This design was run with a modified .lib file in place of the original IHP SG13G2 PDK's. Gate delays, capacitances and power were changed (see the excerpt below), so these are not the results of the original IHP SG13G2. The PDK's .lef, .gds and wire RC files are unchanged.

<file path="config.mk">
export PLATFORM = ihp-sg13g2
export DESIGN_NAME = i2c_bus_arbiter
export DESIGN_NICKNAME = d
export VERILOG_FILES = /design/src/rtl/i2c_arb_pkg.sv /design/src/rtl/i2c_bus_cond_detect.sv /design/src/rtl/i2c_bus_arbiter.sv
export SDC_FILE = /design/constraint.sdc
export NUM_CORES = 1
export LEC_CHECK = 0
export BUFFER_PORTS_ARGS = -buffer_cell sg13g2_buf_1
export CORE_MARGIN = 20
export CORE_UTILIZATION = 59
export DETAILED_ROUTE_END_ITERATION = 12
export GPL_ROUTABILITY_DRIVEN = 0
export LIB_FILES = /design/modified/sg13g2_stdcell_typ_1p20V_25C.lib
export PLACE_DENSITY = 0.84
export SLEW_MARGIN = 10
export SYNTH_ARGS = -nofsm -noshare
export SYNTH_HDL_FRONTEND = slang
export SYNTH_SLANG_ARGS = --single-unit
</file>
<file path="constraint.sdc">
create_clock -name clk -period 1.32 [get_ports clk]
set_clock_uncertainty 0.15 [all_clocks]
set_input_delay 0.132 -clock clk [delete_from_list [all_inputs] [get_ports clk]]
set_output_delay 0.132 -clock clk [all_outputs]
set_load 0.1 [all_outputs]
</file>
<file path="src/rtl/i2c_arb_pkg.sv">
// Shared types, default timing constants and round-robin selection for the I2C bus arbiter.
package i2c_arb_pkg;

  typedef enum logic [1:0] {
    IDLE    = 2'd0,
    GRANT   = 2'd1,
    BUSY    = 2'd2,
    HOLDOFF = 2'd3
  } arb_state_t;

  localparam int unsigned MAX_MASTER         = 8;
  localparam int unsigned DEF_SYNC_STAGES    = 2;
  localparam int unsigned DEF_CNT_W          = 20;
  localparam int unsigned DEF_GRANT_TIMEOUT  = 1000;
  localparam int unsigned DEF_HOLDOFF_CYCLES = 64;
  localparam int unsigned DEF_BUSY_TIMEOUT   = 100000;

  // First eligible index at or after ptr, wrapping modulo n; returns ptr when nothing is eligible.
  function automatic logic [2:0] rr_pick(input logic [MAX_MASTER-1:0] elig,
                                         input logic [2:0]            ptr,
                                         input int unsigned           n);
    logic        found;
    int unsigned j;
    rr_pick = ptr;
    found   = 1'b0;
    for (int unsigned k = 0; k < MAX_MASTER; k++) begin
      j = 32'(ptr) + k;
      if (j >= n) j = j - n;
      if (!found && (k < n) && elig[3'(j)]) begin
        rr_pick = 3'(j);
        found   = 1'b1;
      end
    end
  endfunction

endpackage

</file>
<file path="src/rtl/i2c_bus_cond_detect.sv">
// Synchronizes SCL/SDA and emits registered START/STOP pulses plus an SCL edge strobe.
module i2c_bus_cond_detect
  import i2c_arb_pkg::*;
#(
  parameter int unsigned SYNC_STAGES = DEF_SYNC_STAGES
) (
  input  logic clk,
  input  logic rst,
  input  logic scl_i,
  input  logic sda_i,
  output logic start_seen,
  output logic stop_seen,
  output logic scl_edge
);

  logic [SYNC_STAGES-1:0] scl_sync;
  logic [SYNC_STAGES-1:0] sda_sync;
  logic                   scl_prev;
  logic                   sda_prev;
  logic                   scl_s;
  logic                   sda_s;

  assign scl_s = scl_sync[SYNC_STAGES-1];
  assign sda_s = sda_sync[SYNC_STAGES-1];

  // Idle bus is high, so presetting to 1 avoids a false condition out of reset.
  always_ff @(posedge clk) begin
    if (rst) begin
      scl_sync   <= '1;
      sda_sync   <= '1;
      scl_prev   <= 1'b1;
      sda_prev   <= 1'b1;
      start_seen <= 1'b0;
      stop_seen  <= 1'b0;
      scl_edge   <= 1'b0;
    end else begin
      scl_sync   <= {scl_sync[SYNC_STAGES-2:0], scl_i};
      sda_sync   <= {sda_sync[SYNC_STAGES-2:0], sda_i};
      scl_prev   <= scl_s;
      sda_prev   <= sda_s;
      start_seen <= scl_prev & scl_s & sda_prev & ~sda_s;
      stop_seen  <= scl_prev & scl_s & ~sda_prev & sda_s;
      scl_edge   <= scl_prev ^ scl_s;
    end
  end

endmodule

</file>
<file path="src/rtl/i2c_bus_arbiter.sv">
// Round-robin owner selection for a shared I2C bus, holding grant across START..STOP.
// Optional BUSY-state SCL watchdog enabled by defining I2C_ARB_WATCHDOG_EN.
module i2c_bus_arbiter
  import i2c_arb_pkg::*;
#(
  parameter int unsigned N_MASTER       = 4,
  parameter int unsigned SYNC_STAGES    = DEF_SYNC_STAGES,
  parameter int unsigned CNT_W          = DEF_CNT_W,
  parameter int unsigned GRANT_TIMEOUT  = DEF_GRANT_TIMEOUT,
  parameter int unsigned HOLDOFF_CYCLES = DEF_HOLDOFF_CYCLES,
  parameter int unsigned BUSY_TIMEOUT   = DEF_BUSY_TIMEOUT
) (
  input  logic                        clk,
  input  logic                        rst,
  input  logic [N_MASTER-1:0]         req,
  input  logic [N_MASTER-1:0]         master_mask,
  input  logic                        scl_i,
  input  logic                        sda_i,
  input  logic                        err_clear,
  output logic [N_MASTER-1:0]         grant,
  output logic                        grant_valid,
  output logic [$clog2(N_MASTER)-1:0] grant_id,
  output logic                        bus_busy,
  output logic                        start_seen,
  output logic                        stop_seen,
  output logic                        timeout_err
);

  localparam int unsigned ID_W = $clog2(N_MASTER);
  localparam logic [CNT_W-1:0] GRANT_LIM   = CNT_W'(GRANT_TIMEOUT);
  localparam logic [CNT_W-1:0] HOLDOFF_LIM = CNT_W'(HOLDOFF_CYCLES);
  localparam logic [CNT_W-1:0] BUSY_LIM    = CNT_W'(BUSY_TIMEOUT);

  arb_state_t            state;
  logic [ID_W-1:0]       ptr;
  logic [CNT_W-1:0]      cnt;
  logic [CNT_W-1:0]      cnt_nxt;
  logic                  scl_edge;
  logic [N_MASTER-1:0]   eligible;
  logic [MAX_MASTER-1:0] elig_ext;
  logic [2:0]            pick;
  logic [ID_W-1:0]       sel_id;
  logic [ID_W-1:0]       ptr_after;
  logic [N_MASTER-1:0]   sel_onehot;

  i2c_bus_cond_detect #(
    .SYNC_STAGES(SYNC_STAGES)
  ) u_cond_detect (
    .clk       (clk),
    .rst       (rst),
    .scl_i     (scl_i),
    .sda_i     (sda_i),
    .start_seen(start_seen),
    .stop_seen (stop_seen),
    .scl_edge  (scl_edge)
  );

  // Selection and saturating counter increment.
  always_comb begin
    eligible   = req & master_mask;
    elig_ext   = MAX_MASTER'(eligible);
    pick       = rr_pick(elig_ext, 3'(ptr), N_MASTER);
    sel_id     = ID_W'(pick);
    ptr_after  = (sel_id == ID_W'(N_MASTER - 1)) ? '0 : sel_id + ID_W'(1);
    sel_onehot = {{(N_MASTER-1){1'b0}}, 1'b1} << sel_id;
    cnt_nxt    = (&cnt) ? cnt : cnt + CNT_W'(1);
  end

  always_ff @(posedge clk) begin
    if (rst) begin
      state       <= IDLE;
      ptr         <= '0;
      cnt         <= '0;
      grant       <= '0;
      grant_valid <= 1'b0;
      grant_id    <= '0;
      bus_busy    <= 1'b0;
      timeout_err <= 1'b0;
    end else begin
      // Later assignments in the case below let a new error win over err_clear.
      if (err_clear) timeout_err <= 1'b0;
      case (state)
        IDLE: begin
          if (|eligible) begin
            grant       <= sel_onehot;
            grant_valid <= 1'b1;
            grant_id    <= sel_id;
            ptr         <= ptr_after;
            cnt         <= '0;
            state       <= GRANT;
          end
        end
        GRANT: begin
          if (start_seen) begin
            bus_busy <= 1'b1;
            cnt      <= '0;
            state    <= BUSY;
          end else if (!req[grant_id] || !master_mask[grant_id]) begin
            grant       <= '0;
            grant_valid <= 1'b0;
            state       <= IDLE;
          end else if (cnt_nxt >= GRANT_LIM) begin
            timeout_err <= 1'b1;
            grant       <= '0;
            grant_valid <= 1'b0;
            cnt         <= '0;
            state       <= HOLDOFF;
          end else begin
            cnt <= cnt_nxt;
          end
        end
        BUSY: begin
          // Requests are ignored here; only STOP or a mask revoke end ownership.
          if (stop_seen || !master_mask[grant_id]) begin
            grant       <= '0;
            grant_valid <= 1'b0;
            bus_busy    <= 1'b0;
            cnt         <= '0;
            state       <= HOLDOFF;
          end else if (scl_edge) begin
            cnt <= '0;
          end else if (cnt_nxt >= BUSY_LIM) begin
`ifdef I2C_ARB_WATCHDOG_EN
            timeout_err <= 1'b1;
            grant       <= '0;
            grant_valid <= 1'b0;
            bus_busy    <= 1'b0;
            cnt         <= '0;
            state       <= HOLDOFF;
`else
            cnt <= BUSY_LIM;
`endif
          end else begin
            cnt <= cnt_nxt;
          end
        end
        HOLDOFF: begin
          if (start_seen) begin
            cnt <= '0;
          end else if (cnt_nxt >= HOLDOFF_LIM) begin
            cnt   <= '0;
            state <= IDLE;
          end else begin
            cnt <= cnt_nxt;
          end
        end
        default: state <= IDLE;
      endcase
    end
  end

endmodule

</file>
<file path="ihp-sg13g2_excerpts/config.mk">
# From ihp-sg13g2/config.mk (excerpt)
# A value set with ?= is a default, which the design's own settings replace.
export DONT_USE_CELLS += \
sg13g2_lgcp_1 \
sg13g2_sighold \
sg13g2_slgcp_1 \
sg13g2_dfrbp_2
export IO_PLACER_V ?= Metal2
export IO_PLACER_H ?= Metal3
export CORE_MARGIN ?= 17.5
export PLACE_DENSITY ?= 0.65
export MIN_ROUTING_LAYER    ?= Metal2
export MAX_ROUTING_LAYER    ?= Metal5
</file>
<file path="ihp-sg13g2_excerpts/tech.lef">
# From ihp-sg13g2/lef/sg13g2_tech.lef (excerpt)
LAYER Metal1
  TYPE ROUTING ;
  DIRECTION HORIZONTAL ;
  PITCH 0.42 ;
  WIDTH 0.16 ;
END Metal1
LAYER Metal2
  TYPE ROUTING ;
  DIRECTION VERTICAL ;
  PITCH 0.48 ;
  WIDTH 0.20 ;
END Metal2
LAYER Metal3
  TYPE ROUTING ;
  DIRECTION HORIZONTAL ;
  PITCH 0.42 ;
  WIDTH 0.20 ;
END Metal3
LAYER Metal4
  TYPE ROUTING ;
  DIRECTION VERTICAL ;
  PITCH 0.48 ;
  WIDTH 0.20 ;
END Metal4
LAYER Metal5
  TYPE ROUTING ;
  DIRECTION HORIZONTAL ;
  PITCH 0.42 ;
  WIDTH 0.20 ;
END Metal5
# From ihp-sg13g2/lef/sg13g2_stdcell.lef (excerpt)
SITE CoreSite
  CLASS CORE ;
  SIZE 0.48 BY 3.78 ;
END CoreSite
</file>
<file path="ihp-sg13g2_excerpts/setRC.tcl">
# From ihp-sg13g2/setRC.tcl (excerpt)
# Resistance in kohm and capacitance in pF, per um of wire. Final timing uses extracted values instead.
set_layer_rc -layer Metal2 -resistance 2.53519E-03 -capacitance 1.69121E-04
set_layer_rc -layer Metal3 -resistance 1.54329E-03 -capacitance 1.82832E-04
set_layer_rc -layer Metal4 -resistance 6.31424E-04 -capacitance 1.66454E-04
set_layer_rc -layer Metal5 -resistance 6.84051E-04 -capacitance 8.57431E-05
set_wire_rc -signal -resistance 2.07259E-03 -capacitance 1.73072E-04
set_wire_rc -clock -resistance 2.48603E-03 -capacitance 1.44812E-04
</file>
<file path="ihp-sg13g2_excerpts/modified/cells.lib">
/* modified .lib: these are not the original PDK's values */
/* Excerpt of the modified library that the flow read. Cells: for some kinds of gate, the type with
   the most instances after synthesis. It also covers part of the worst setup path after layout.
   Some of that path's arcs have their delay table, with only the index points near the path's slews
   and loads. Where several tables fit an arc's edges, the slowest sets its delay; tables that set
   no delay on this path are left out. Further tables are examples, with their first few index
   points only. Everything else is left out. */
/* /design/modified/sg13g2_stdcell_typ_1p20V_25C.lib (modified) */
library (sg13g2_stdcell_typ_1p20V_25C) {
  delay_model : table_lookup;
  capacitive_load_unit (1,pf);
  leakage_power_unit : "1pW";
  time_unit : "1ns";
  voltage_unit : "1V";
  input_threshold_pct_fall : 50;
  input_threshold_pct_rise : 50;
  nom_voltage : 1.2;
  output_threshold_pct_fall : 50;
  output_threshold_pct_rise : 50;
  slew_lower_threshold_pct_fall : 20;
  slew_lower_threshold_pct_rise : 20;
  slew_upper_threshold_pct_fall : 80;
  slew_upper_threshold_pct_rise : 80;
  power_lut_template (POWER_7x7ds1) {
    variable_1 : input_transition_time;
    variable_2 : total_output_net_capacitance;
  }
  lu_table_template (TIMING_DELAY_7x7ds1) {
    variable_1 : input_net_transition;
    variable_2 : total_output_net_capacitance;
  }
  power_lut_template (passive_POWER_7x1ds1) {
    variable_1 : input_transition_time;
  }
  cell (sg13g2_a21oi_1) {
    area : 9.072;
    cell_leakage_power : 48.0803;
    pin (Y) {
      direction : "output";
      function : "!((A1*A2)+B1)";
      max_capacitance : 0.3;
    }
    pin (A1) {
      direction : "input";
      capacitance : 0.00213988;
    }
    pin (A2) {
      direction : "input";
      capacitance : 0.00216514;
    }
    pin (B1) {
      direction : "input";
      capacitance : 0.00204359;
    }
  }
  cell (sg13g2_a221oi_1) {
    area : 14.5152;
    pin (Y) {
      direction : "output";
      function : "!((A1*A2)+(B1*B2)+C1)";
      max_capacitance : 0.3;
      timing () {
        related_pin : "A1";
        timing_sense : negative_unate;
        timing_type : combinational;
        when : "(A2 * B1 * !B2 * !C1)";
        cell_rise (TIMING_DELAY_7x7ds1) {
          index_1 ("0.0186, 0.0966");
          index_2 ("0.001, 0.0234, 0.039");
          values ( \
            "0.085432, 0.24588, 0.355937", \
            "0.10811, 0.27024, 0.38057" \
          );
        }
      }
    }
    pin (A1) {
      direction : "input";
      capacitance : 0.00210625;
    }
    pin (A2) {
      direction : "input";
      capacitance : 0.00213175;
    }
    pin (B1) {
      direction : "input";
      capacitance : 0.00207642;
    }
    pin (B2) {
      direction : "input";
      capacitance : 0.00214462;
    }
    pin (C1) {
      direction : "input";
      capacitance : 0.00202769;
    }
  }
  cell (sg13g2_and2_1) {
    area : 9.072;
    cell_leakage_power : 97.7031;
    pin (X) {
      direction : "output";
      function : "(A*B)";
      max_capacitance : 0.3;
      timing () {
        related_pin : "A";
        timing_sense : positive_unate;
        timing_type : combinational;
        cell_rise (TIMING_DELAY_7x7ds1) {
          index_1 ("0.0186, 0.0966");
          index_2 ("0.001, 0.0234, 0.039");
          values ( \
            "0.0623196, 0.126977, 0.168058", \
            "0.092578, 0.15815, 0.19916" \
          );
        }
      }
    }
    pin (A) {
      direction : "input";
      capacitance : 0.00231373;
    }
    pin (B) {
      direction : "input";
      capacitance : 0.00230787;
    }
  }
  cell (sg13g2_buf_1) {
    area : 7.2576;
    cell_leakage_power : 72.8092;
    pin (X) {
      direction : "output";
      function : "A";
      max_capacitance : 0.3;
    }
    pin (A) {
      direction : "input";
      capacitance : 0.00183335;
    }
  }
  cell (sg13g2_buf_2) {
    area : 9.072;
    pin (X) {
      direction : "output";
      function : "A";
      max_capacitance : 0.6;
      timing () {
        related_pin : "A";
        timing_sense : positive_unate;
        timing_type : combinational;
        cell_rise (TIMING_DELAY_7x7ds1) {
          index_1 ("0.0186, 0.0966, 0.174");
          index_2 ("0.001, 0.0468");
          values ( \
            "0.0392478, 0.0883414", \
            "0.0654559, 0.115306", \
            "0.0824131, 0.1333" \
          );
        }
      }
    }
    pin (A) {
      direction : "input";
      capacitance : 0.0021216;
    }
  }
  cell (sg13g2_dfrbpq_1) {
    area : 48.9888;
    cell_leakage_power : 280.784;
    pin (Q) {
      direction : "output";
      function : "IQ";
      max_capacitance : 0.3;
      timing () {
        related_pin : "CLK";
        timing_sense : non_unate;
        timing_type : rising_edge;
        cell_rise (TIMING_DELAY_7x7ds1) {
          index_1 ("0.0186, 0.0966");
          index_2 ("0.0234, 0.039, 0.0648");
          values ( \
            "0.183891, 0.219844, 0.279496", \
            "0.215553, 0.251601, 0.310956" \
          );
        }
      }
    }
    pin (CLK) {
      direction : "input";
      capacitance : 0.00216035;
      internal_power () {
        rise_power (passive_POWER_7x1ds1) {
          index_1 ("0.0186, 0.0966");
          values ( \
            "0.0157969, 0.0152445" \
          );
        }
      }
    }
    pin (D) {
      direction : "input";
      capacitance : 0.0011073;
    }
    pin (RESET_B) {
      direction : "input";
      capacitance : 0.00396759;
    }
    ff (IQ,IQN) {
      clear : "RESET_B'";
      clocked_on : "CLK";
      next_state : "D";
    }
  }
  cell (sg13g2_inv_1) {
    area : 5.4432;
    cell_leakage_power : 41.5821;
    pin (Y) {
      direction : "output";
      function : "!(A)";
      max_capacitance : 0.3;
      timing () {
        related_pin : "A";
        timing_sense : negative_unate;
        timing_type : combinational;
        cell_rise (TIMING_DELAY_7x7ds1) {
          index_1 ("0.0186, 0.0966, 0.174");
          index_2 ("0.001, 0.0234");
          values ( \
            "0.0137783, 0.0568809", \
            "0.0266884, 0.0853439", \
            "0.0331377, 0.10789" \
          );
        }
      }
    }
    pin (A) {
      direction : "input";
      capacitance : 0.00255203;
    }
  }
  cell (sg13g2_mux2_1) {
    area : 18.144;
    cell_leakage_power : 105.926;
    pin (X) {
      direction : "output";
      function : "(!S*A0)+(S*A1)";
      max_capacitance : 0.3;
      timing () {
        related_pin : "A0";
        timing_sense : positive_unate;
        timing_type : combinational;
        cell_rise (TIMING_DELAY_7x7ds1) {
          index_1 ("0.0186, 0.0966, 0.174");
          index_2 ("0.001, 0.0234, 0.039");
          values ( \
            "0.0544337, 0.103091, 0.133675", \
            "0.0789026, 0.127789, 0.15844", \
            "0.0955535, 0.145055, 0.175805" \
          );
        }
      }
    }
    pin (A0) {
      direction : "input";
      capacitance : 0.00211322;
    }
    pin (A1) {
      direction : "input";
      capacitance : 0.0021923;
    }
    pin (S) {
      direction : "input";
      capacitance : 0.00383824;
    }
  }
  cell (sg13g2_nand2_1) {
    area : 7.2576;
    cell_leakage_power : 32.4982;
    pin (Y) {
      direction : "output";
      function : "!(A*B)";
      max_capacitance : 0.3;
      internal_power () {
        related_pin : "B";
        rise_power (POWER_7x7ds1) {
          index_1 ("0.0186, 0.0966");
          index_2 ("0.001, 0.0234");
          values ( \
            "0.0020716, 0.00222829", \
            "0.00190959, 0.00208372" \
          );
        }
      }
    }
    pin (A) {
      direction : "input";
      capacitance : 0.00279935;
    }
    pin (B) {
      direction : "input";
      capacitance : 0.00288878;
    }
  }
  cell (sg13g2_nand3_1) {
    area : 9.072;
    pin (Y) {
      direction : "output";
      function : "!(A*B*C)";
      max_capacitance : 0.3;
      timing () {
        related_pin : "B";
        timing_sense : negative_unate;
        timing_type : combinational;
        cell_fall (TIMING_DELAY_7x7ds1) {
          index_1 ("0.0966, 0.174");
          index_2 ("0.001, 0.0234, 0.039");
          values ( \
            "0.0666128, 0.187375, 0.265889", \
            "0.081007, 0.213873, 0.293759" \
          );
        }
      }
    }
    pin (A) {
      direction : "input";
      capacitance : 0.00279338;
    }
    pin (B) {
      direction : "input";
      capacitance : 0.00291921;
    }
    pin (C) {
      direction : "input";
      capacitance : 0.00288979;
    }
  }
  cell (sg13g2_nor2_1) {
    area : 7.2576;
    cell_leakage_power : 35.6571;
    pin (Y) {
      direction : "output";
      function : "!(A+B)";
      max_capacitance : 0.3;
    }
    pin (A) {
      direction : "input";
      capacitance : 0.00276702;
    }
    pin (B) {
      direction : "input";
      capacitance : 0.00265634;
    }
  }
  cell (sg13g2_nor2_2) {
    area : 10.8864;
    pin (Y) {
      direction : "output";
      function : "!(A+B)";
      max_capacitance : 0.3;
      timing () {
        related_pin : "A";
        timing_sense : negative_unate;
        timing_type : combinational;
        cell_rise (TIMING_DELAY_7x7ds1) {
          index_1 ("0.0186, 0.0966");
          index_2 ("0.001, 0.0234");
          values ( \
            "0.0346672, 0.0934586", \
            "0.0552007, 0.12047" \
          );
        }
      }
    }
    pin (A) {
      direction : "input";
      capacitance : 0.00528102;
    }
    pin (B) {
      direction : "input";
      capacitance : 0.00509993;
    }
  }
  cell (sg13g2_o21ai_1) {
    area : 9.072;
    cell_leakage_power : 101.312;
    pin (Y) {
      direction : "output";
      function : "!((A1+A2)*B1)";
      max_capacitance : 0.3;
      timing () {
        related_pin : "B1";
        timing_sense : negative_unate;
        timing_type : combinational;
        when : "(!A1 * A2)";
        cell_fall (TIMING_DELAY_7x7ds1) {
          index_1 ("0.0186, 0.0966");
          index_2 ("0.001, 0.0234, 0.039");
          values ( \
            "0.0305325, 0.125421, 0.189685", \
            "0.0513187, 0.164905, 0.230136" \
          );
        }
      }
      internal_power () {
        related_pin : "B1";
        rise_power (POWER_7x7ds1) {
          index_1 ("0.0186, 0.0966");
          index_2 ("0.001, 0.0234");
          values ( \
            "0.00158805, 0.00206962", \
            "0.00144423, 0.0018483" \
          );
        }
      }
    }
    pin (A1) {
      direction : "input";
      capacitance : 0.00310183;
    }
    pin (A2) {
      direction : "input";
      capacitance : 0.00307335;
    }
    pin (B1) {
      direction : "input";
      capacitance : 0.00295286;
    }
  }
  cell (sg13g2_or2_1) {
    area : 9.072;
    cell_leakage_power : 99.9586;
    pin (X) {
      direction : "output";
      function : "(A+B)";
      max_capacitance : 0.3;
    }
    pin (A) {
      direction : "input";
      capacitance : 0.00237;
    }
    pin (B) {
      direction : "input";
      capacitance : 0.00220524;
    }
  }
  cell (sg13g2_or4_1) {
    area : 14.5152;
    pin (X) {
      direction : "output";
      function : "(A+B+C+D)";
      max_capacitance : 0.3;
      timing () {
        related_pin : "D";
        timing_sense : positive_unate;
        timing_type : combinational;
        cell_fall (TIMING_DELAY_7x7ds1) {
          index_1 ("0.0186, 0.0966");
          index_2 ("0.001, 0.0234, 0.039");
          values ( \
            "0.0942804, 0.152384, 0.180454", \
            "0.111606, 0.169947, 0.197763" \
          );
        }
      }
    }
    pin (A) {
      direction : "input";
      capacitance : 0.00248434;
    }
    pin (B) {
      direction : "input";
      capacitance : 0.00239726;
    }
    pin (C) {
      direction : "input";
      capacitance : 0.00236581;
    }
    pin (D) {
      direction : "input";
      capacitance : 0.002287;
    }
  }
  cell (sg13g2_tiehi) {
    area : 7.2576;
    cell_leakage_power : 31.9364;
    pin (L_HI) {
      direction : "output";
      function : "1";
    }
  }
  cell (sg13g2_xnor2_1) {
    area : 14.5152;
    cell_leakage_power : 132.442;
    pin (Y) {
      direction : "output";
      function : "!(A^B)";
      max_capacitance : 0.3;
      timing () {
        related_pin : "A";
        timing_sense : non_unate;
        timing_type : combinational;
        cell_rise (TIMING_DELAY_7x7ds1) {
          index_1 ("0.0186, 0.0966, 0.174");
          index_2 ("0.001, 0.0234");
          values ( \
            "0.0402531, 0.137947", \
            "0.060634, 0.161751", \
            "0.0732949, 0.182312" \
          );
        }
      }
    }
    pin (A) {
      direction : "input";
      capacitance : 0.0053407;
    }
    pin (B) {
      direction : "input";
      capacitance : 0.00483389;
    }
  }
}
</file>
# results with the modified .lib
== Word-level counts from Yosys, hierarchy flattened ==
Index checks and enable logic that the tools add are counted.
Storage, ports and cells
  output and inout bits: 11
  input bits: 13
  flip-flop bits (word level): 42
Cells by class
  equality and inequality tests: 13
  muxes and demuxes: 62
  reduce and logical (&&, ||, !) cells: 20
  shift-type cells: 1
  $lt $le $gt $ge: 12
  bitwise operators: 9
  add/subtract/negate cells: 9
Operator list (number)
  $mux W20: 10
  $pmux W20 S4: 1
  $mux W2: 12
  $add A20 B1 Y20 const B: 1
  $ge A20 B10 Y1 const B: 1
  $ge A20 B17 Y1 const B: 1
  $ge A20 B7 Y1 const B: 1
  $mux W1: 20
  $mux W4: 5
  $reduce_and A20 Y1: 1
  $lt A3 B4 Y1 const B: 4
  $bmux W1 S3: 4
  $mux W3: 4
  $pmux W4 S3: 1
  $ne A2 B2 Y1 const B: 5
  $reduce_and A5 Y1: 2
  $ge A3 B3 Y1 const B: 3
  $sub A3 B3 Y3 const B: 3
  $pmux W2 S4: 1
  $add A2 B2 Y3 const B: 2
  $eq A2 B2 Y1 const B: 3
  $and A1 B1 Y1: 5
  $logic_not A1 Y1: 5
  $and A4 B4 Y4: 1
  24 further kinds: 30

== Longest topological paths before layout ==
  depth in word-level cells: 17
  gate-level depth with buffers: 10
  mapped depth without buffers: 7

== Hierarchy ==
Synthesis repeated with hierarchy kept, for this count alone.
Unflattened totals
  cells, all modules: 286
  area, all modules: 4307.1 µm²
By module, submodules not included
  i2c_bus_arbiter: area each 3713.8 µm², cells an instance 263, times used 1
  i2c_bus_cond_detect: area each 593.3 µm², cells an instance 23, times used 1

== Worst setup path after synthesis ==
No wires, ideal clock.
  kind: register -> register
  start point: register grant_id[0]
  end point: register cnt[12]
  stages on the path, launching flop included: 10
  period minus slack after synthesis: 1.414 ns
  data required time: 1.064 ns
  path slack: -0.094 ns
  data arrival time: 1.158 ns
  setup time: 0.106 ns
  cell sequence: dfrbpq_1 buf_8 mux4_1 and4_1 buf_2 and2_1 nand3_1 a21oi_1 o21ai_1 o21ai_1
Between the ends
  cells in the longest elaborated chain, start to end: 6
  elaborated cells between the ends (all ways): 12
  those cells by class: 1 x eq/ne; 6 x mux; 5 x reduce/logical
Ends and longest elaborated chain
  start, declared: RTL line i2c_bus_arbiter.sv:22  | output logic [$clog2(N_MASTER)-1:0] grant_id,
  start signal, assigned: RTL line i2c_bus_arbiter.sv:87  | grant_id <= sel_id;
  $bmux W1 S2, on equally long branches: RTL line i2c_bus_arbiter.sv:98, i2c_bus_arbiter.sv:114
  $mux W1, on equally long branches: RTL line i2c_bus_arbiter.sv:98, i2c_bus_arbiter.sv:114
  $logic_not A1 Y1, on equally long branches: RTL line i2c_bus_arbiter.sv:98, i2c_bus_arbiter.sv:114
  $logic_or A1 B1 Y1, on equally long branches: RTL line i2c_bus_arbiter.sv:114, i2c_bus_arbiter.sv:98
  $mux W20 / $ne A3 B2 Y1 (equally long branches)
  $pmux W20 S4 / $reduce_and A2 Y1 (equally long branches)
  end signal, assigned: RTL line i2c_bus_arbiter.sv:109  | cnt <= cnt_nxt;
  end signal, assigned: RTL line i2c_bus_arbiter.sv:134  | cnt <= cnt_nxt;
  end signal, assigned: RTL line i2c_bus_arbiter.sv:144  | cnt <= cnt_nxt;
  end, declared: RTL line i2c_bus_arbiter.sv:36  | logic [CNT_W-1:0] cnt;
Several ways; a longest one is shown, not always the timed one. The select of a mux whose other input is x is not followed.
A chain may end at the register's enable or synchronous reset.

== Worst setup path after layout ==
  start point: register cnt[7]
  end point: register cnt[2]
Between the ends
  cells in the longest elaborated chain, start to end: 7
  elaborated cells between the ends (all ways): 15
  those cells by class: 1 x add/sub; 3 x order compare; 10 x mux; 1 x reduce/logical
Ends and longest elaborated chain
  $add A20 B1 Y20 / $reduce_and A20 Y1 (equally long branches): RTL line i2c_bus_arbiter.sv:66  | cnt_nxt = (&cnt) ? cnt : cnt + CNT_W'(1);
  $mux W20 (*): RTL line i2c_bus_arbiter.sv:66
  $ge A20 B17 Y1 / $ge A20 B10 Y1 (equally long branches): RTL line i2c_bus_arbiter.sv:122, i2c_bus_arbiter.sv:102
  $mux W20, on equally long branches: RTL line i2c_bus_arbiter.sv:122, i2c_bus_arbiter.sv:102
  $mux W20, on equally long branches: RTL line i2c_bus_arbiter.sv:120, i2c_bus_arbiter.sv:98
  $mux W20, on equally long branches: RTL line i2c_bus_arbiter.sv:114, i2c_bus_arbiter.sv:94
  $pmux W20 S4 (*): RTL line i2c_bus_arbiter.sv:82  | case (state)
Mark *: on every way between the ends. The rest lies on a longest branch, timed or not. The select of a mux whose other input is x is not followed.

== The excerpt's cells in the synthesized netlist ==
Cells by type
  dfrbpq_1: number 39, area 1910.6 µm²
  nand2_1: number 38, area 275.8 µm²
  o21ai_1: number 34, area 308.4 µm²
  a21oi_1: number 21, area 190.5 µm²
  nor2_1: number 20, area 145.2 µm²
  inv_1: number 14, area 76.2 µm²
  nand3_1: number 13, area 117.9 µm²
  and2_1: number 12, area 108.9 µm²
  or2_1: number 9, area 81.6 µm²
  buf_1: number 9, area 65.3 µm²
  a221oi_1: number 8, area 116.1 µm²
  buf_2: number 5, area 45.4 µm²
  mux2_1: number 4, area 72.6 µm²
  or4_1: number 3, area 43.5 µm²
  nor2_2: number 3, area 32.7 µm²
  xnor2_1: number 2, area 29.0 µm²
  tiehi: number 1, area 7.3 µm²
  other types (16): number 64, area 742.0 µm²
  total: number 299, area 4369.0 µm²

== Worst setup path after layout, arc by arc ==
Loads are pin plus wire capacitance. Wire resistance can move a delay away from a plain table lookup.
Launch
  kind: register -> register
  launch clock arrival: 0.1419 ns
Arc by arc
  dfrbpq_1: pins CLK to Q, edges rise to rise, wire delay to the input 0.0000 ns, input transition 0.0258 ns, fanout 7, load capacitance 0.0314 pF, cell delay 0.2051 ns
  nand3_1: pins B to Y, edges rise to fall, wire delay to the input 0.0003 ns, input transition 0.1104 ns, fanout 2, load capacitance 0.0072 pF, cell delay 0.1034 ns
  buf_2: pins A to X, edges fall to fall, wire delay to the input 0.0001 ns, input transition 0.0747 ns, fanout 3, load capacitance 0.0172 pF, cell delay 0.0763 ns
  or4_1: pins D to X, edges fall to fall, wire delay to the input 0.0005 ns, input transition 0.0277 ns, fanout 2, load capacitance 0.0079 pF, cell delay 0.1141 ns
  a221oi_1: pins A1 to Y, edges fall to rise, wire delay to the input 0.0001 ns, input transition 0.0373 ns, fanout 1, load capacitance 0.0036 pF, cell delay 0.1094 ns
  a221oi_1: pins A2 to Y, edges rise to fall, wire delay to the input 0.0000 ns, input transition 0.0910 ns, fanout 1, load capacitance 0.0025 pF, cell delay 0.0744 ns
  buf_2: pins A to X, edges fall to fall, wire delay to the input 0.0000 ns, input transition 0.0552 ns, fanout 4, load capacitance 0.0187 pF, cell delay 0.0713 ns
  nor2_2: pins A to Y, edges fall to rise, wire delay to the input 0.0004 ns, input transition 0.0289 ns, fanout 4, load capacitance 0.0188 pF, cell delay 0.0848 ns
  buf_2: pins A to X, edges rise to rise, wire delay to the input 0.0001 ns, input transition 0.0852 ns, fanout 2, load capacitance 0.0097 pF, cell delay 0.0710 ns
  o21ai_1: pins B1 to Y, edges rise to fall, wire delay to the input 0.0001 ns, input transition 0.0234 ns, fanout 1, load capacitance 0.0038 pF, cell delay 0.0439 ns
  a21oi_1: pins A2 to Y, edges fall to rise, wire delay to the input 0.0000 ns, input transition 0.0473 ns, fanout 1, load capacitance 0.0030 pF, cell delay 0.0619 ns
At the end point
  data arrival time: 1.1591 ns
  data required time: 1.2152 ns
  path slack: 0.0561 ns

# results with the modified .lib
==> impl_results.md <==
* Share of the synthesized area in the top cell type at 0.437
* Largest net degree at the start of global routing at 9
* Area of the multi-input gates at 2210 sq um
* Setup crit end kind: flop
* Lkg Pwr at 80.4 nW
* Yosys reg bits at 39
* CTS Buffer Depth at 2
* Antenna violations before repair at 0
* Fmax at 791 MHz
* Ports at 24
* Fill cell count at 355
* Mapped Cells at 299
* GRT Total Usage at 0.0683
* Sink Count at 39
* Final #Nets at 402
* Number of DRC markers in iteration 0 at 89
* Worst setup endpoint: cnt[2]$_SDFFE_PP0P_
* Non-filler instance count after layout at 394
* Most frequent cell after synthesis: dfrbpq_1
* WS Path Type: reg2reg
* Starting Density at 0.615
* Die ar. at 15900 sq um
* R2R Setup Slk at 0.06 ns
* Die width at 126 um
* Slew Limit Fails at 0
* Synth area leader: dfrbpq_1
* HPWL Detailed at 5860 um
* Die height at 126 um
* Area grow syn2layout at 17.3%
* Sequential share of the synthesized area at 0.437
* Pre-CTS setup slack at 0.0462 ns
* # Taps at 0
* Clock buffer count from CTS at 9
* Synthesized cell area at 4370 sq um
* Number of max-cap violations at 0
* Number of max-fanout violations in the final report at 0
* R2r worst-path depth at 10
* CTS Root Cell: buf_4
* Placed cell count at 370
* Row Count at 22
* Outcome: finished, final reports clean
* CTS HTree Levels at 3
* Wire length per cell at 19.4 um
* Hold crit path type: in2reg
* Primary FF master, synth: dfrbpq_1
* Final setup vio count at 0
* Final WS setup at 0.0561 ns
* Diodes inserted at 0
* Clk Latency, worst-skew pair at 0.14 ns
* Final Hold Fails at 0
* CP Launch Type: flop
* Share of cells above drive strength 1 at 0.0635
* Yosys warning count at 1
* Netlist cell types at 33
* CP max-delay cell: dfrbpq_1
* Most common library cells after synthesis: dfrbpq_1 (39), nand2_1 (38), o21ai_1 (34)
* CP dominant cell by count: buf_2
* Total core area at 7110 sq um
* Worst path cell trace: nand3_1 -> buf_2 -> or4_1 -> a221oi_1 -> a221oi_1 -> buf_2 -> nor2_2 -> buf_2 -> o21ai_1 -> a21oi_1
* WP data arrival at 1.16 ns
* Vias in the first global route at 2227
* Top post-synthesis cells by area: dfrbpq_1 (44%), o21ai_1 (7.1%), nand2_1 (6.3%), a21oi_1 (4.4%), nor2_1 (3.3%)
* Mapped Avg Cell Area at 14.6 sq um
* Sequential cell area at 1910 sq um
* First-pass GRT wire length at 12500 um
* Max VDD drop at 5.57 mV
* DRC viols at 0
* Antenna viol nets, final at 0
* Crit path max fanout at 7
* FF-to-FF End: cnt[2]$_SDFFE_PP0P_
* Routed via count at 2272
* Min Tclk post-route at 1.26 ns
* Worst setup path startpoint: cnt[7]$_SDFFE_PP0P_
* CTS tree: built
* Grt total ovfl at 0
* Via density at 5.77
* Final period util at 0.957
* Worst r2r src: cnt[7]$_SDFFE_PP0P_
* WL final at 7630 um
* Port Buf Inserts at 23
* Slowest stage delay, CP at 0.21 ns
* Power density cells at 711 nW/um^2
* Actual slew at the worst max-slew pin at 0.301 ns
* Relative slew margins at 0.880
* Worst-path clk slew at 0.03 ns
* Critical Path RT at 1.22 ns
* TritonRoute pass-1 iters at 4
## placed cells by master (no fill, tap or decap), types with 2 or more instances in the layout
cell type,count
nand3b_1,2
nor4_2,2
or4_1,3
nor4_1,3
and2_1,12
a221oi_1,8
a21oi_1,21
a21o_1,2
tiehi,39
o21ai_1,34
dfrbpq_1,37
nand3_1,13
buf_1,57
xnor2_1,2
nor2_1,20
a21oi_2,2
nand2_1,38
nand2b_1,4
or2_1,9
nand4_1,4
nor3_1,16
xor2_1,2
nor2_2,3
inv_1,14
mux2_1,4
dfrbpq_2,2
nor2b_1,11
and4_1,3
a22oi_1,3
and3_1,4
buf_2,7
dlygate4sd3_1,2
buf_4,9
## per-stage QoR
stage | util | setup TNS [ns] | cell area (sq um) | total power (W) | hold WS, ns
global route | 0.721 | -0.152 | 5120 | 0.00377 | 0.00945
global placement | 0.681 | 0 | 4840 | 0.00299 | 0.0468
finish | 0.721 | 0 | 5120 | 0.00365 | 0.00508
CTS | 0.711 | 0 | 5050 | 0.00364 | 0.00343
detailed placement | 0.681 | 0 | 4840 | 0.00301 | 0.0510
floorplan | - | 0 | 4650 | 0.00289 | 0.0437
## report_power, final
group	switching [W]	total (W)	internal (W)
registers	0.0000363	0.00243	0.00240
logic	0.000350	0.000583	0.000233
clock network	0.000245	0.000627	0.000382
## kinds of logic after synthesis
family                    share of synthesized area
xor gates and xnor gates                     0.0133
AOI/OAI and AO/OA                             0.161
DFF                                           0.437
muxes                                        0.0253
and+or+nand+nor                               0.302
buffers and inverters                        0.0602
other                                       0.00166
## critical path: cells and delay by family (launching register included)
kind | cells | cell delay (ns)
flops | 1 | 0.21
buf+inv | 3 | 0.22
simple gates | 3 | 0.29
compound gates | 4 | 0.28
## state kept, by name, indices dropped and copies added (netlist names)
register / cells
timeout_err: 1
u_cond_detect.scl_prev: 1
bus_busy: 1
grant: 4
grant_valid: 1
state: 2
u_cond_detect.stop_seen: 1
u_cond_detect.start_seen: 1
u_cond_detect.scl_edge: 1
u_cond_detect.sda_prev: 1
u_cond_detect.scl_sync: 2
u_cond_detect.sda_sync: 2
grant_id: 2
cnt: 17
ptr: 2
## repair_timing
action	in CTS	in global routing
hold endpoints to repair	2	0
resized for setup	0	2
hold buffers	2	0
setup endpoints to repair	0	11
setup buffers	0	6
## layout make-up
class	count	share of cell area
Sequential cell	39	0.374
Tie cell	39	0.0552
Timing Repair Buffer	59	0.0892
Inverter	14	0.0149
Clock buffer	16	0.0358
Multi-Input combinational cell	227	0.431
## per-layer routing
metal / vias to the layer above / part of all wire / routed length (um) / track usage
Metal5: - / 0 / 0 / 0
Metal4: 0 / 0.045 / 346 / 0
Metal3: 64 / 0.42 / 3220 / 0.104
Metal2: 988 / 0.53 / 4060 / 0.178
Metal1: 1220 / - / - / -
## how the worst min path moves through the flow
stage | start | endpoint | slack [ns] | cells past startpoint
final | rst | u_cond_detect.sda_sync[1]$_SDFF_PP1_ | 0.005 | 2
after global routing | rst | u_cond_detect.sda_sync[1]$_SDFF_PP1_ | 0.009 | 2
after CTS | rst | u_cond_detect.sda_sync[1]$_SDFF_PP1_ | 0.003 | 2
after detailed placement | u_cond_detect.sda_prev$_SDFF_PP1_ | u_cond_detect.stop_seen$_SDFF_PP0_ | 0.05 | 1
after global placement | u_cond_detect.sda_prev$_SDFF_PP1_ | u_cond_detect.stop_seen$_SDFF_PP0_ | 0.05 | 1
after floorplan | u_cond_detect.sda_prev$_SDFF_PP1_ | u_cond_detect.stop_seen$_SDFF_PP0_ | 0.04 | 1
(Power assumes the default switching activity.)
